The PDK used here is ASAP7 with modified .lib files: the timing, capacitance and power values were changed, while the .lef, .gds and wire RC files are unchanged. All results below are for the modified .lib, and differ from what the original PDK gives.

$ cat src/rtl/shift_unit_arbiter.sv
// Round-robin sharing of one SRL/SRA shifter between two requesters; one op in flight; result after SHIFT_LAT+1 cycles.
// Response is held until the owner's ready; SHIFT_ARB_ZERO_BYPASS_EN returns zero-amount shifts one cycle after accept.
module shift_unit_arbiter #(
    parameter int SHIFT_LAT = 1
) (
    input  logic        clk,
    input  logic        rst,
    input  logic        req0_valid,
    output logic        req0_ready,
    input  logic [31:0] req0_a,
    input  logic [31:0] req0_b,
    input  logic        req0_arith,
    input  logic        req1_valid,
    output logic        req1_ready,
    input  logic [31:0] req1_a,
    input  logic [31:0] req1_b,
    input  logic        req1_arith,
    output logic        resp0_valid,
    input  logic        resp0_ready,
    output logic        resp1_valid,
    input  logic        resp1_ready,
    output logic [31:0] resp_data,
    output logic [31:0] sh_a,
    output logic [31:0] sh_b,
    output logic        sh_sel,
    input  logic [31:0] sh_d
);

    typedef enum logic [1:0] {IDLE, EXEC, RESP} state_t;

    typedef struct packed {
        logic [31:0] a;
        logic [4:0]  amt;
        logic        arith;
    } op_t;

    state_t      state;
    logic        owner;
    logic        last_grant;
    logic [3:0]  cnt;
    logic [4:0]  sh_amt;
    logic        grant0;
    logic        grant1;
    op_t         sel_op;
    logic        unused_b_hi;

    // Port 0 wins a tie when port 1 was granted last, and vice versa.
    always_comb begin
        grant0 = req0_valid & (~req1_valid | last_grant);
        grant1 = req1_valid & (~req0_valid | ~last_grant);
        sel_op = '0;
        if (grant1) begin
            sel_op.a     = req1_a;
            sel_op.amt   = req1_b[4:0];
            sel_op.arith = req1_arith;
        end else begin
            sel_op.a     = req0_a;
            sel_op.amt   = req0_b[4:0];
            sel_op.arith = req0_arith;
        end
    end

    assign req0_ready  = ~rst & (state == IDLE) & grant0;
    assign req1_ready  = ~rst & (state == IDLE) & grant1;
    assign resp0_valid = (state == RESP) & ~owner;
    assign resp1_valid = (state == RESP) & owner;
    assign sh_b        = {27'd0, sh_amt};
    assign unused_b_hi = ^{req0_b[31:5], req1_b[31:5]};

    always_ff @(posedge clk or posedge rst) begin
        if (rst) begin
            state      <= IDLE;
            owner      <= 1'b0;
            last_grant <= 1'b1;
            cnt        <= '0;
            resp_data  <= '0;
            sh_a       <= '0;
            sh_amt     <= '0;
            sh_sel     <= 1'b0;
        end else begin
            case (state)
                IDLE: begin
                    if (grant0 | grant1) begin
                        owner      <= grant1;
                        last_grant <= grant1;
                        sh_a       <= sel_op.a;
                        sh_amt     <= sel_op.amt;
                        sh_sel     <= sel_op.arith;
                        cnt        <= 4'(SHIFT_LAT - 1);
`ifdef SHIFT_ARB_ZERO_BYPASS_EN
                        if (sel_op.amt == 5'd0) begin
                            resp_data <= sel_op.a;
                            state     <= RESP;
                        end else begin
                            state     <= EXEC;
                        end
`else
                        state      <= EXEC;
`endif
                    end
                end
                EXEC: begin
                    if (cnt == 4'd0) begin
                        resp_data <= sh_d;
                        state     <= RESP;
                    end else begin
                        cnt <= cnt - 4'd1;
                    end
                end
                RESP: begin
                    if (owner ? resp1_ready : resp0_ready) begin
                        state <= IDLE;
                    end
                end
                default: state <= IDLE;
            endcase
        end
    end

endmodule

$ cat config.mk
export PLATFORM = asap7
export DESIGN_NAME = shift_unit_arbiter
export DESIGN_NICKNAME = d
export VERILOG_FILES = /design/src/rtl/shift_unit_arbiter.sv
export SDC_FILE = /design/constraint.sdc
export NUM_CORES = 1
export LEC_CHECK = 0
export BUFFER_PORTS_ARGS = -buffer_cell BUFx2_ASAP7_75t_R
export CAP_MARGIN = 30
export CORE_MARGIN = 0.75
export CORE_UTILIZATION = 46
export CORNER = TC
export DETAILED_ROUTE_END_ITERATION = 8
export GPL_TIMING_DRIVEN = 0
export PLACE_DENSITY = 0.82
export SETUP_SLACK_MARGIN = 15.0
export SYNTH_ARGS = -nofsm -noshare
export SYNTH_HDL_FRONTEND = slang
export SYNTH_SLANG_ARGS = --single-unit
export TC_NLDM_LIB_FILES = /design/modified/asap7sc7p5t_AO_RVT_TT_nldm_211120.lib /design/modified/asap7sc7p5t_INVBUF_RVT_TT_nldm_220122.lib /design/modified/asap7sc7p5t_OA_RVT_TT_nldm_211120.lib /design/modified/asap7sc7p5t_SIMPLE_RVT_TT_nldm_211120.lib /design/modified/asap7sc7p5t_SEQ_RVT_TT_nldm_220123.lib
$ cat constraint.sdc
# times in ps, capacitances in fF
create_clock -name clk -period 520 [get_ports clk]
set_input_delay 52 -clock clk [delete_from_list [all_inputs] [get_ports clk]]
set_output_delay 52 -clock clk [all_outputs]
set_load 1 [all_outputs]
$ cat asap7_excerpts/config.mk
# From asap7/config.mk (excerpt)
# A value set with ?= is a default, which the design's own settings replace.
export DONT_USE_CELLS          = *x1p*_ASAP7* *xp*_ASAP7*
export DONT_USE_CELLS          += SDF* ICG*
export MIN_ROUTING_LAYER       ?= M2
export MIN_CLK_ROUTING_LAYER   ?= M4
export MAX_ROUTING_LAYER       ?= M7
$ cat asap7_excerpts/tech.lef
# From asap7/lef/asap7_tech_1x_201209.lef (excerpt)
LAYER M2
  TYPE ROUTING ;
  DIRECTION HORIZONTAL ;
  WIDTH 0.018 ;
  PITCH 0.045 0.036 ;
END M2
LAYER M3
  TYPE ROUTING ;
  DIRECTION VERTICAL ;
  PITCH 0.036 ;
  WIDTH 0.018 ;
END M3
LAYER M4
  TYPE ROUTING ;
  DIRECTION HORIZONTAL ;
  PITCH 0.048 ;
  WIDTH 0.024 ;
END M4
LAYER M5
  TYPE ROUTING ;
  DIRECTION VERTICAL ;
  PITCH 0.048 ;
  WIDTH 0.024 ;
END M5
LAYER M6
  TYPE ROUTING ;
  DIRECTION HORIZONTAL ;
  PITCH 0.064 ;
  WIDTH 0.032 ;
END M6
LAYER M7
  TYPE ROUTING ;
  DIRECTION VERTICAL ;
  PITCH 0.064 ;
  WIDTH 0.032 ;
  TYPE ROUTING ;
  DIRECTION VERTICAL ;
END M7
# From asap7/lef/asap7sc7p5t_28_R_1x_220121a.lef (excerpt)
SITE asap7sc7p5t
  CLASS CORE ;
  SIZE 0.054 BY 0.270 ;
END asap7sc7p5t
$ cat asap7_excerpts/setRC.tcl
# From asap7/setRC.tcl (excerpt)
# kohm/um and fF/um, for estimates until the routed wires are extracted.
set_layer_rc -layer M2 -resistance 4.62311E-02 -capacitance 1.84542E-01
set_layer_rc -layer M3 -resistance 3.63251E-02 -capacitance 1.53955E-01
set_layer_rc -layer M4 -resistance 2.03083E-02 -capacitance 1.89434E-01
set_layer_rc -layer M5 -resistance 1.93005E-02 -capacitance 1.71593E-01
set_layer_rc -layer M6 -resistance 1.18619E-02 -capacitance 1.76146E-01
set_layer_rc -layer M7 -resistance 1.25311E-02 -capacitance 1.47030E-01
set_wire_rc -signal -resistance 3.23151E-02 -capacitance 1.73323E-01
set_wire_rc -clock -resistance 5.13971E-02 -capacitance 1.44549E-01
$ cat asap7_excerpts/modified/cells.lib
/* modified .lib (not the original values) */
/* Excerpt of the modified library that the flow read. It holds, for a selection of cell families,
   the type with the most total area after synthesis of the first run. Some cells of the worst setup
   path after layout of the first run are included. Delay tables are given for some arcs of that
   path, cut to the rows and columns near its slews and loads. Further tables are examples, with
   their first few index points only. All files have the units and conditions of the first. Other
   cells, attributes and tables are omitted. */
/* /design/modified/asap7sc7p5t_AO_RVT_TT_nldm_211120.lib (modified) */
library (asap7sc7p5t_AO_RVT_TT_nldm_211120) {
  delay_model : table_lookup;
  capacitive_load_unit (1,ff);
  leakage_power_unit : "1pW";
  time_unit : "1ps";
  voltage_unit : "1V";
  nom_voltage : 0.7;
  lu_table_template (delay_template_7x7_x1) {
    variable_1 : input_net_transition;
    variable_2 : total_output_net_capacitance;
  }
  power_lut_template (power_template_7x7_x1) {
    variable_1 : input_transition_time;
    variable_2 : total_output_net_capacitance;
  }
  cell (AO21x1_ASAP7_75t_R) {
    area : 0.08748;
    leakage_power () {
      value : 105.56;
    }
    pin (Y) {
      direction : output;
      function : "(A1 * A2) + (B)";
      timing () {
        related_pin : "A1";
        timing_sense : positive_unate;
        timing_type : combinational;
        cell_rise (delay_template_7x7_x1) {
          index_1 ("5, 10, 20");
          index_2 ("0.72, 1.44, 2.88");
          values ( \
            "25.0745, 29.9959, 38.9388", \
            "26.7406, 31.6597, 40.5943", \
            "29.801, 34.7253, 43.6782" \
          );
        }
      }
      internal_power () {
        related_pin : "B";
        when : "(!A1 * !A2)";
        rise_power (power_template_7x7_x1) {
          index_1 ("5, 10, 20");
          index_2 ("0.72, 1.44");
          values ( \
            "0.136447, 0.14192", \
            "0.130831, 0.135995", \
            "0.125329, 0.129681" \
          );
        }
      }
    }
    pin (A1) {
      direction : input;
      capacitance : 0.489302;
    }
    pin (A2) {
      direction : input;
      capacitance : 0.501618;
    }
    pin (B) {
      direction : input;
      capacitance : 0.502249;
    }
  }
}
/* /design/modified/asap7sc7p5t_INVBUF_RVT_TT_nldm_220122.lib (modified) */
library (asap7sc7p5t_INVBUF_RVT_TT_nldm_211120) {
  lu_table_template (delay_template_7x7_x1) {
    variable_1 : input_net_transition;
    variable_2 : total_output_net_capacitance;
  }
  cell (BUFx2_ASAP7_75t_R) {
    area : 0.0729;
    leakage_power () {
      value : 109.141;
    }
    pin (Y) {
      direction : output;
      function : "A";
      timing () {
        related_pin : "A";
        timing_sense : positive_unate;
        timing_type : combinational;
        cell_rise (delay_template_7x7_x1) {
          index_1 ("10, 20");
          index_2 ("1.44, 2.88, 5.76, 11.52");
          values ( \
            "16.2869, 19.112, 24.4076, 34.304", \
            "19.0986, 21.9429, 27.1202, 37.0143" \
          );
        }
      }
    }
    pin (A) {
      direction : input;
      capacitance : 0.448794;
    }
  }
  cell (INVx1_ASAP7_75t_R) {
    area : 0.04374;
    leakage_power () {
      value : 79.8077;
    }
    pin (Y) {
      direction : output;
      function : "!A";
      timing () {
        related_pin : "A";
        timing_sense : negative_unate;
        timing_type : combinational;
        cell_rise (delay_template_7x7_x1) {
          index_1 ("5, 10, 20");
          index_2 ("0.72, 1.44, 2.88");
          values ( \
            "7.39065, 10.5301, 16.6658", \
            "9.30832, 12.429, 18.5248", \
            "12.4047, 16.3374, 22.6461" \
          );
        }
      }
    }
    pin (A) {
      direction : input;
      capacitance : 0.508341;
    }
  }
}
/* /design/modified/asap7sc7p5t_OA_RVT_TT_nldm_211120.lib (modified) */
library (asap7sc7p5t_OA_RVT_TT_nldm_211120) {
  lu_table_template (delay_template_7x7_x1) {
    variable_1 : input_net_transition;
    variable_2 : total_output_net_capacitance;
  }
  power_lut_template (power_template_7x7_x1) {
    variable_1 : input_transition_time;
    variable_2 : total_output_net_capacitance;
  }
  cell (OA21x2_ASAP7_75t_R) {
    area : 0.10206;
    pin (Y) {
      direction : output;
      function : "(A1 * B) + (A2 * B)";
      timing () {
        related_pin : "A1";
        timing_sense : positive_unate;
        timing_type : combinational;
        cell_rise (delay_template_7x7_x1) {
          index_1 ("40, 80, 160");
          index_2 ("1.44, 2.88");
          values ( \
            "35.1912, 39.3327", \
            "43.7828, 48.0357", \
            "55.4541, 59.9268" \
          );
        }
      }
    }
    pin (A1) {
      direction : input;
      capacitance : 0.454841;
    }
    pin (A2) {
      direction : input;
      capacitance : 0.479611;
    }
    pin (B) {
      direction : input;
      capacitance : 0.469576;
    }
  }
  cell (OA22x2_ASAP7_75t_R) {
    area : 0.1458;
    leakage_power () {
      value : 156.483;
    }
    pin (Y) {
      direction : output;
      function : "(A1 * B1) + (A1 * B2) + (A2 * B1) + (A2 * B2)";
      internal_power () {
        related_pin : "B2";
        when : "(!A1 * A2 * !B1)";
        rise_power (power_template_7x7_x1) {
          index_1 ("5, 10");
          index_2 ("1.44, 2.88");
          values ( \
            "0.165542, 0.173597", \
            "0.162221, 0.169973" \
          );
        }
      }
    }
    pin (A1) {
      direction : input;
      capacitance : 0.448733;
    }
    pin (A2) {
      direction : input;
      capacitance : 0.480408;
    }
    pin (B1) {
      direction : input;
      capacitance : 0.410125;
    }
    pin (B2) {
      direction : input;
      capacitance : 0.45482;
    }
  }
}
/* /design/modified/asap7sc7p5t_SIMPLE_RVT_TT_nldm_211120.lib (modified) */
library (asap7sc7p5t_SIMPLE_RVT_TT_nldm_211120) {
  lu_table_template (delay_template_7x7_x1) {
    variable_1 : input_net_transition;
    variable_2 : total_output_net_capacitance;
  }
  cell (AND2x2_ASAP7_75t_R) {
    area : 0.08748;
    leakage_power () {
      value : 257.632;
    }
    pin (Y) {
      direction : output;
      function : "(A * B)";
    }
    pin (A) {
      direction : input;
      capacitance : 0.454326;
    }
    pin (B) {
      direction : input;
      capacitance : 0.494743;
    }
  }
  cell (AND3x1_ASAP7_75t_R) {
    area : 0.08748;
    pin (Y) {
      direction : output;
      function : "(A * B * C)";
      timing () {
        related_pin : "B";
        timing_sense : positive_unate;
        timing_type : combinational;
        cell_rise (delay_template_7x7_x1) {
          index_1 ("20, 40");
          index_2 ("0.72, 1.44");
          values ( \
            "24.5166, 27.974", \
            "28.1379, 31.7138" \
          );
        }
      }
    }
    pin (A) {
      direction : input;
      capacitance : 0.55437;
    }
    pin (B) {
      direction : input;
      capacitance : 0.519834;
    }
    pin (C) {
      direction : input;
      capacitance : 0.519153;
    }
  }
  cell (NAND2x1_ASAP7_75t_R) {
    area : 0.08748;
    leakage_power () {
      value : 111.307;
    }
    pin (Y) {
      direction : output;
      function : "(!A) + (!B)";
      timing () {
        related_pin : "A";
        timing_sense : negative_unate;
        timing_type : combinational;
        cell_rise (delay_template_7x7_x1) {
          index_1 ("5, 10, 20");
          index_2 ("0.72, 1.44, 2.88");
          values ( \
            "14.943, 19.2115, 27.5368", \
            "17.4132, 21.8218, 30.1193", \
            "22.681, 27.0065, 35.4069" \
          );
        }
      }
    }
    pin (A) {
      direction : input;
      capacitance : 0.772343;
    }
    pin (B) {
      direction : input;
      capacitance : 0.772458;
    }
  }
  cell (NOR2x1_ASAP7_75t_R) {
    area : 0.08748;
    leakage_power () {
      value : 88.6278;
    }
    pin (Y) {
      direction : output;
      function : "(!A * !B)";
      timing () {
        related_pin : "A";
        timing_sense : negative_unate;
        timing_type : combinational;
        cell_rise (delay_template_7x7_x1) {
          index_1 ("5, 10");
          index_2 ("0.72, 1.44");
          values ( \
            "10.9205, 14.2217", \
            "12.6897, 16.017" \
          );
        }
      }
    }
    pin (A) {
      direction : input;
      capacitance : 0.851156;
    }
    pin (B) {
      direction : input;
      capacitance : 0.864603;
    }
  }
  cell (OR4x1_ASAP7_75t_R) {
    area : 0.10206;
    leakage_power () {
      value : 139.458;
    }
    pin (Y) {
      direction : output;
      function : "(A) + (B) + (C) + (D)";
      timing () {
        related_pin : "A";
        timing_sense : positive_unate;
        timing_type : combinational;
        cell_rise (delay_template_7x7_x1) {
          index_1 ("5, 10, 20");
          index_2 ("0.72, 1.44, 2.88");
          values ( \
            "15.386, 18.8809, 25.5191", \
            "17.3182, 20.7966, 27.4409", \
            "20.6412, 24.1216, 30.7746" \
          );
        }
      }
    }
    pin (A) {
      direction : input;
      capacitance : 0.620022;
    }
    pin (B) {
      direction : input;
      capacitance : 0.573929;
    }
    pin (C) {
      direction : input;
      capacitance : 0.569688;
    }
    pin (D) {
      direction : input;
      capacitance : 0.589921;
    }
  }
  cell (TIEHIx1_ASAP7_75t_R) {
    area : 0.04374;
    leakage_power () {
      value : 0.903138;
    }
    pin (H) {
      direction : output;
      function : "1";
    }
  }
}
/* /design/modified/asap7sc7p5t_SEQ_RVT_TT_nldm_220123.lib (modified) */
library (asap7sc7p5t_SEQ_RVT_TT_nldm_220123) {
  lu_table_template (delay_template_7x7) {
    variable_1 : input_net_transition;
    variable_2 : total_output_net_capacitance;
  }
  power_lut_template (passive_power_template_7x1) {
    variable_1 : input_transition_time;
  }
  cell (DFFASRHQNx1_ASAP7_75t_R) {
    area : 0.37908;
    leakage_power () {
      value : 262.585;
    }
    pin (QN) {
      direction : output;
      function : "IQN";
      timing () {
        related_pin : "CLK";
        timing_sense : non_unate;
        timing_type : rising_edge;
        cell_rise (delay_template_7x7) {
          index_1 ("20, 40, 80");
          index_2 ("2.88, 5.76, 11.52");
          values ( \
            "70.7948, 85.039, 109.581", \
            "76.4247, 90.6729, 115.191", \
            "84.4062, 98.6543, 123.19" \
          );
        }
      }
    }
    pin (CLK) {
      direction : input;
      capacitance : 0.472157;
      internal_power () {
        when : "(!D * !RESETN * !SETN * !QN)";
        rise_power (passive_power_template_7x1) {
          index_1 ("5, 10");
          values ( \
            "0.395181, 0.39088" \
          );
        }
      }
    }
    pin (D) {
      direction : input;
      capacitance : 0.572913;
    }
    pin (RESETN) {
      direction : input;
      capacitance : 0.754586;
    }
    pin (SETN) {
      direction : input;
      capacitance : 1.10104;
    }
    ff (IQN,IQNN) {
      clear : "!SETN";
      clocked_on : "CLK";
      next_state : "!D";
      preset : "!RESETN";
    }
  }
}
The following results are with the modified .lib, not the original.
Use of the excerpt's cells after synthesis of the first run --
Instances and area:
- DFFASRHQNx1 | count 78, total area 29.568 um^2
- OA22x2 | count 38, total area 5.540 um^2
- AO21x1 | count 42, total area 3.674 um^2
- AND2x2 | count 40, total area 3.499 um^2
- OA21x2 | count 34, total area 3.470 um^2
- INVx1 | count 77, total area 3.368 um^2
- BUFx2 | count 46, total area 3.353 um^2
- NAND2x1 | count 37, total area 3.237 um^2
- AND3x1 | count 4, total area 0.350 um^2
- OR4x1 | count 3, total area 0.306 um^2
- NOR2x1 | count 2, total area 0.175 um^2
- TIEHIx1 | count 1, total area 0.044 um^2
- other types (12) | count 22, total area 2.493 um^2
- all cells | count 424, total area 59.078 um^2

Cell delays on the worst setup path of the routed design of the first run --
Loads are pin plus wire capacitance. Wire resistance can move a delay away from a plain table lookup.
Start of the path: path type register to output, launch clock arrival 51.9 ps
Arc by arc:
- DFFASRHQNx1 | pins CLK -> QN, transitions rise -> rise, input wire delay 0.0 ps, input slew 21.1 ps, fanout 4, load 3.59 fF, arc delay 74.4 ps
- OA21x2 | pins A1 -> Y, transitions rise -> rise, input wire delay 0.4 ps, input slew 46.8 ps, fanout 4, load 2.36 fF, arc delay 39.2 ps
- BUFx2 | pins A -> Y, transitions rise -> rise, input wire delay 0.2 ps, input slew 18.9 ps, fanout 10, load 7.69 fF, arc delay 29.7 ps
- AND3x1 | pins B -> Y, transitions rise -> rise, input wire delay 0.2 ps, input slew 33.7 ps, fanout 1, load 0.53 fF, arc delay 26.1 ps
- BUFx2 | pins A -> Y, transitions rise -> rise, input wire delay 0.0 ps, input slew 11.0 ps, fanout 1, load 1.45 fF, arc delay 16.5 ps
End of the path: arrival 238.8 ps, required time 468.0 ps, setup slack 229.2 ps

The following results are with the modified .lib, not the original.
==> results.toml, run 1 <==
[status]
status = "complete, no violations"

[floorplanning]
io_pins = 269
die-area_um2 = 165
die_h_um = 12.8
row_count = 41
core_um2 = 125
start_util_pct = 47.3
die_w_um = 12.8

[timing]
post-route-min-period_ps = 291
fmax_ghz = 3.44
setup_slack_ps = 229
period_share_pct = 55.9
hold_viol = 0
relSlewSlack_pct = 59.0
slew_viol_final = 0
fin_worst_skew_ps = 3.48
finalSetupTns_ps = 0
tightestPinTransition_ps = 131
setup_violations = 0
rsz0062_at_grt = "no"

[critical_path]
arrival_ps = 239
ff2ff_path_depth = 6
crit_buf_inv = 2
r2r_end = "resp_data[17]"
worstPathCellList = "OA21x2 > BUFx2 > AND3x1 > BUFx2"
endpoint = "req1_ready"
cpPeakStageDelay_ps = 74
startpoint = "last_grant"
critPathLaunchType = "register"
crit_family = "flip-flops"
worst-setup-path-type = "reg -> out"
rrSetupSlack_ps = 245
crit_path_frequent_cell = "BUFx2"
cp.depth = 4
worstPathMaxFanout = 10
end_kind = "primary output"
r2r-start = "cnt[2]"
slowest_stage = "DFFASRHQNx1"
required_ps = 468

[final_layout]
antenna_cells = 0
layout_commonest_cell = "BUFx2"
layout-drive-gt1-share_pct = 50.8
fin_area_um2 = 81.4
nets = 894
instances_no_fill = 812
area_growth_pct = 37.7
mostFrequentLayoutCells = "233 x BUFx2, 78 x DFFASRHQNx1, 78 x TIEHIx1"

[synth]
ys_async_sr_fraction_pct = 100
syn-cell-area_um2 = 59.1
synthDistinctLibCells = 24
synth_compound_area_share_pct = 23.1
synth_comb_area_leader = "compound AO/OA/AOI/OAI gates"
netlist_instances = 424
synthFlopType = "DFFASRHQNx1"
synthAdderAreaFrac_pct = 0
synth-seq-cells = 78
yosysSeqAreaShare_pct = 50.0
synth-simple-area-share_pct = 14.0
synth_warnings = 1
synth_xor_area_share_pct = 0
syn_area_per_cell_um2 = 0.139

[place]
place_worst_setup_slack_ps = 249
place_congestion = 0.559
placed_cells = 797
io_buffers = 187
place_hpwl_um = 1070
dpl_cell_area_um2 = 80.0

[cts]
cts_resized = 0
numCtsBuffers = 9
cts_setup_buffers = 0
cts_buffer_depth = 2
clk_latency_ps = 52
cts.sinks = 78
cts_htree_levels = 3
cts_tree = "done"
cts.clk_slew.worst_paths_ps = 21
holdBufCountCts = 0
root_buffer = "BUFx4"

[power]
power_mw = 1.13
pwr-share-clk_pct = 8.9
combinationalPowerShare_pct = 46.2
power_density_nw_per_um2 = 13900
p_seq_share_pct = 44.9
power.switching_mw = 0.322
p_int_mw = 0.813
switching_share_pct = 28.4
max-vdd-ir-drop_uv = 7100
p_leak_nw = 53.4

[drt]
ant_nets = 0
dr.pass1.iters = 3
via_per_inst = 5.77
drc = 0
wl_per_cell_um = 1.63
finalWirelength_um = 1330
vias = 4686
drt_iter0_markers = 98

[global_routing]
grt_usage_pct = 9.81
gr-total-overflow = 0
grt_max_degree = 44
grt_pass1_vias = 4753
grt_pass1_wl_um = 2100

[hold_path]
hp-class = "in -> async"

[job]
drv_cap = 0
## worst register-to-register path, delay by kind of cell (launching register included)
kind	cells	stage delay, ps
simple gates	3	104
buf+inv	2	53
flops	1	75
compound gates	1	28
## power by group through the flow
stage,Sequential (mW),Clock [mW],Combinational (mW)
after floorplan,0.512,0,0.379
after global placement,0.518,0,0.516
after global routing,0.514,0.108,0.553
after CTS,0.510,0.102,0.527
final,0.509,0.101,0.525
after detailed placement,0.516,0,0.527
## registers in the layout, summed over array words and instances, names as in the netlist
signal and flops:
sh_amt 5, owner 1, last_grant 1, resp_data 32
sh_a 32, sh_sel 1, state 2, cnt 4
## routing by layer
metal | vias to the layer above | wire length [um] | track usage [%]
M7 | - | 0 | 0
M6 | 0 | 0 | 0
M5 | 0 | 84 | 4.47
M4 | 108 | 195 | 4.35
M3 | 352 | 584 | 18.3
M2 | 2403 | 463 | 21.8
M1 | 1823 | - | -
## worst min path at each step
stage               cells past startpoint  startpoint       endpoint  slack, ps
floorplan                               1       owner          owner         60
global placement                        1       owner          owner         64
detailed placement                      1       owner          owner         66
CTS                                     2    sh_d[18]  resp_data[18]         20
global route                            2     sh_d[4]   resp_data[4]         17
finish                                  2         rst        sh_a[9]         19
## logic make-up (layout without fill, tap and decap cells)
logic type | after synthesis | after routing
AOI/OAI and AO/OA | 122 | 122
buffers and inverters | 130 | 333
DFF | 78 | 78
other | 2 | 105
and+or+nand+nor | 92 | 92
## final cells by class
type	count	area (um^2)
tap	82	2.39
buffer	53	4.14
inverter	77	3.40
fill	664	43.6
multi-input combinational	214	21.9
timing repair buffer	188	14.0
tie	105	4.59
clock inverter	5	0.394
clock buffer	10	1.02
sequential	78	29.6
## cell usage after synthesis, types with 2 or more instances
library cell / number / area [um^2]
DFFASRHQNx1: 78 / 29.6
INVx1: 77 / 3.37
BUFx2: 46 / 3.35
AO21x1: 42 / 3.67
AND2x2: 40 / 3.50
OA22x2: 38 / 5.54
NAND2x1: 37 / 3.24
OA21x2: 34 / 3.47
OAI21x1: 5 / 0.583
AND3x1: 4 / 0.350
AND4x1: 3 / 0.306
BUFx3: 3 / 0.262
OR4x1: 3 / 0.306
BUFx4f: 2 / 0.233
BUFx6f: 2 / 0.292
NOR2x1: 2 / 0.175
## metrics by stage
stage / hold slack, ps / utilization (%)
3_3_place_gp: 64.3 / 63.7
3_5_place_dp: 65.6 / 64.0
5_1_grt: 17.1 / 65.1
4_1_cts: 19.6 / 65.1
6_report: 18.6 / 65.1
2_1_floorplan: 60.5 / -
(Power assumes the default switching activity.)
==> inputs of run 2 (changes only) <==
Clock period 520 ps to 300 ps, I/O delays scaled along.
The following results are with the modified .lib, not the original.
==> run 2 against run 1 <==
  * Sequential share of layout area is 1.1 points lower
  * Total power is 75% higher
  * Critical path type is now reg -> reg
  * Largest power group unchanged
  * Worst hold slack worse by 6.5 ps
  * Clock power is 75% higher
==> results.toml, run 2 (synthesized netlist as in run 1, its figures left out) <==
[place]
place_congestion = 0.548
place_worst_setup_slack_ps = 31.0
placed_cells = 797
io_buffers = 187
place_hpwl_um = 1090

[final_layout]
nFillCells = 655
instances_no_fill = 846
layout-drive-gt1-share_pct = 53.0
area_growth_pct = 42.0
antenna_cells = 0
layout_commonest_cell = "BUFx2"
top_regs = "resp_data: 32 flops, sh_a: 32 flops, sh_amt: 5 flops"
nets = 928
mostFrequentLayoutCells = "266 x BUFx2, 78 x DFFASRHQNx1, 78 x TIEHIx1"

[status]
status = "complete, no violations"

[timing]
slew_viol_final = 0
fmax_ghz = 3.60
post-route-min-period_ps = 278
rsz0062_at_grt = "no"
period_share_pct = 92.6
hold_viol = 0
setup_slack_ps = 22.3
setup_violations = 0
hold_ws_ps = 12.1
fin_worst_skew_ps = 3.62
tightestPinTransition_ps = 143
relSlewSlack_pct = 55.3

[cts]
cts_htree_levels = 3
cts_resized = 0
cts_buffer_depth = 2
cts.clk_slew.worst_paths_ps = 21
numCtsBuffers = 9
root_buffer = "BUFx4"
cts.sinks = 78
clk_latency_ps = 52
cts_tree = "done"

[floorplanning]
io_pins = 269
start_util_pct = 47.3
die_w_um = 12.8
row_count = 41
core_um2 = 125
die-area_um2 = 165
die_h_um = 12.8

[global_routing]
gr-total-overflow = 0
grt_pass1_vias = 4965
grt_max_degree = 42
grt_pass1_wl_um = 2230
grt_usage_pct = 10.4

[drt]
via_per_inst = 5.90
drc = 0
dr.pass1.iters = 4
wl_per_cell_um = 1.66
drt_iter0_markers = 150
finalWirelength_um = 1400
ant_nets = 0
vias = 4995

[critical_path]
arrival_ps = 316
worstPathMaxFanout = 10
required_ps = 338
end_kind = "register"
critPathLaunchType = "register"
worst-setup-path-type = "reg -> reg"

[job]
drv_cap = 0

[power]
p_leak_nw = 55.3
power_density_nw_per_um2 = 23700
power_mw = 1.98
max-vdd-ir-drop_uv = 13000

[hold_path]
hp-class = "in -> reg"
run 2: area by class of cell:
class                   instances  area [um^2]  share of cell area [%]
repair buffers                222         16.4                    19.6
clock buffers                  10         1.02                    1.22
clock inverters                 5        0.394                   0.469
well taps                      82         2.39                    2.85
inverters                      77         3.40                    4.05
flip-flops and latches         78         29.6                    35.3
multi-input cells             214         21.9                    26.1
plain buffers                  53         4.14                    4.94
tie cells                     105         4.59                    5.48
run 2: what timing repair did:
action                     4_1_cts  5_1_grt
hold buffers                    32        1
setup endpoints to repair        0        1
setup buffers                    0        1
hold endpoints to repair        32        1
run 2: final timing paths:
kind / to / startpoint / slack (ps) / cells after the start
worst min-delay path: resp_data[7] / sh_d[7] / 12 / 3
worst max-delay path: resp_data[6] / cnt[2] / 22 / 6
worst min register to register: owner / owner / 66 / 1
min in group asynchronous: resp_data[21] / rst / 13 / 3
worst max register to register: resp_data[6] / cnt[2] / 22 / 6
max in group asynchronous: last_grant / rst / 188 / 4
run 2: metrics by stage:
step | utilization [%] | instance area [um^2] | TNS, ps
4_1_cts | 67.0 | 83.7 | 0
3_5_place_dp | 64.0 | 80.0 | 0
2_1_floorplan | - | 63.6 | 0
3_3_place_gp | 63.7 | 79.6 | -27.1
6_report | 67.1 | 83.9 | 0
5_1_grt | 67.1 | 83.9 | 0
run 2: where the power goes:
part / switching, mW / internal [mW]
Clock: 0.104 / 0.0725
Sequential: 0.0748 / 0.809
Combinational: 0.388 / 0.536
run 2: worst max-delay path, stage by stage (launching register included):
cell and delay, ps:
DFFASRHQNx1 75, NAND2x1 32, OR4x1 52, BUFx3 26, BUFx4f 25, NAND2x1 22, OA21x2 29
run 2: layer usage:
layer / wire length, um / global-route usage [%] / share of wire, %
M2: 479 / 22.8 / 34
M3: 634 / 19.9 / 45
M4: 209 / 4.47 / 15
M5: 81 / 4.31 / 5.8
M6: 0 / 0 / 0
M7: 0 / 0 / 0
==> inputs of run 3 (changes only) <==
Settings changed: CELL_PAD_IN_SITES_DETAIL_PLACEMENT from default to 1, CELL_PAD_IN_SITES_GLOBAL_PLACEMENT from default to 2, CORE_UTILIZATION 46 to 27, PLACE_DENSITY 0.82 to default, PLACE_DENSITY_LB_ADDON from default to 0.1.
The following results are with the modified .lib, not the original.
==> run 3 against run 2 <==
  * Via count fell by 2.5%
  * Wire length rose by 12%
  * Clock-buffer cell count fell by 1
  * Die area rose by 61%
  * First-iteration DRC count fell by 63%
  * Final area rose by 1.5%
  * Largest power group unchanged
  * Final cell count rose by 3.5%
  * Worst setup slack improved by 2.9 ps
  * Critical endpoint is now resp_data[18]
  * Sequential cell count did not move
==> results.toml, run 3 (synthesized netlist as in run 1, its figures left out) <==
[status]
status = "complete, no violations"

[critical_path]
rrSetupSlack_ps = 25
r2r_end = "resp_data[18]"
endpoint = "resp_data[18]"
startpoint = "cnt[1]"
worstPathMaxFanout = 10
end_kind = "register"
critPathLaunchType = "register"
r2r-start = "cnt[1]"
ff2ff_path_depth = 6
arrival_ps = 311
required_ps = 336
worst-setup-path-type = "reg -> reg"

[timing]
hold_viol = 0
setup_violations = 0
slew_viol_final = 0
fmax_ghz = 3.64
rsz0062_at_grt = "no"
post-route-min-period_ps = 275
tightestPinTransition_ps = 62.6
setup_slack_ps = 25.1
finalSetupTns_ps = 0
relSlewSlack_pct = 80.4
period_share_pct = 91.6
hold_ws_ps = 11.4
fin_worst_skew_ps = 3.47

[drt]
drt_iter0_markers = 55
drc = 0
via_per_inst = 5.56
wl_per_cell_um = 1.80
dr.pass1.iters = 3
finalWirelength_um = 1580
ant_nets = 0
vias = 4871

[final_layout]
layout_commonest_cell = "BUFx2"
antenna_cells = 0
mostFrequentLayoutCells = "269 x BUFx2, 78 x DFFASRHQNx1, 78 x TIEHIx1"
final_core_util_pct = 39.6
instances_no_fill = 876
fin_area_um2 = 85.1
nFillCells = 1473
area_growth_pct = 44.1
top_regs = "resp_data: 32 flops, sh_a: 32 flops, sh_amt: 5 flops"
nets = 932
layout-drive-gt1-share_pct = 53.3

[floorplanning]
start_util_pct = 27.5
io_pins = 269
row_count = 54
die_w_um = 16.3
die_h_um = 16.3
die-area_um2 = 265
core_um2 = 215

[job]
drv_cap = 0

[hold_path]
hp-class = "in -> reg"

[cts]
cts_resized = 0
numCtsBuffers = 9
clk_latency_ps = 53
cts.sinks = 78
cts.clk_slew.worst_paths_ps = 22
root_buffer = "BUFx4"
cts_buffer_depth = 2
cts_htree_levels = 3
cts_tree = "done"

[global_routing]
grt_max_degree = 41
grt_usage_pct = 7.25
grt_pass1_vias = 5125
grt_pass1_wl_um = 2450
gr-total-overflow = 0

[place]
place_congestion = 0.535
place_worst_setup_slack_ps = 27.3
placed_cells = 824
dpl_cell_area_um2 = 81.0
io_buffers = 187
place_hpwl_um = 1210

[power]
p_leak_nw = 55.8
power_density_nw_per_um2 = 23300
power_mw = 1.98
max-vdd-ir-drop_uv = 4580
run 3: changes by cell type in the layout (fill, tap and decap cells not counted), sizes merged:
cell,change
BUF,+3
INV,+1
run 3: per-layer routing:
| metal | part of all wire, % | global-route usage [%] | wire [um] |
|---|---|---|---|
| M7 | 0 | 0 | 0 |
| M6 | 0 | 0 | 0 |
| M5 | 7.6 | 3.65 | 119 |
| M4 | 9.7 | 2.90 | 152 |
| M3 | 44 | 13.8 | 693 |
| M2 | 39 | 15.5 | 610 |
run 3: critical path, stage by stage (launching register included):
cell         delay [ps]
DFFASRHQNx1          76
NAND2x2              29
OR4x1                51
BUFx3                26
BUFx4f               25
NAND2x1              19
OA21x2               27
run 3: worst min path at each step:
stage,endpoint,from,cells after the start
after floorplan,resp_data[10],sh_d[10],1
after global placement,resp_data[9],sh_d[9],2
after detailed placement,sh_a[11],rst,2
after CTS,resp_data[13],sh_d[13],3
after global routing,resp_data[14],sh_d[14],3
final,resp_data[13],sh_d[13],3
run 3: where the power goes:
part           internal, mW  switching (mW)  leakage, nW  total, mW
clock network        0.0668           0.109         1.58      0.176
registers             0.808          0.0710         13.1      0.879
logic                 0.537           0.390         41.1      0.927
total                  1.41           0.570         55.8       1.98
run 3: timing repair:
item	CTS	global route
setup buffers	0	1
hold buffers	36	0
endpoints found under the setup margin	0	3
endpoints found under the hold margin	38	0
run 3: area by class of cell:
| cell class | count | area (um^2) | share of cell area [%] |
|---|---|---|---|
| sequential | 78 | 29.6 | 34.7 |
| clock inverter | 6 | 0.437 | 0.514 |
| inverter | 77 | 3.40 | 3.99 |
| multi-input combinational | 214 | 21.9 | 25.7 |
| tie | 105 | 4.59 | 5.40 |
| timing repair buffer | 226 | 17.0 | 20.0 |
| clock buffer | 9 | 0.919 | 1.08 |
| buffer | 53 | 4.14 | 4.87 |
| tap | 108 | 3.15 | 3.70 |
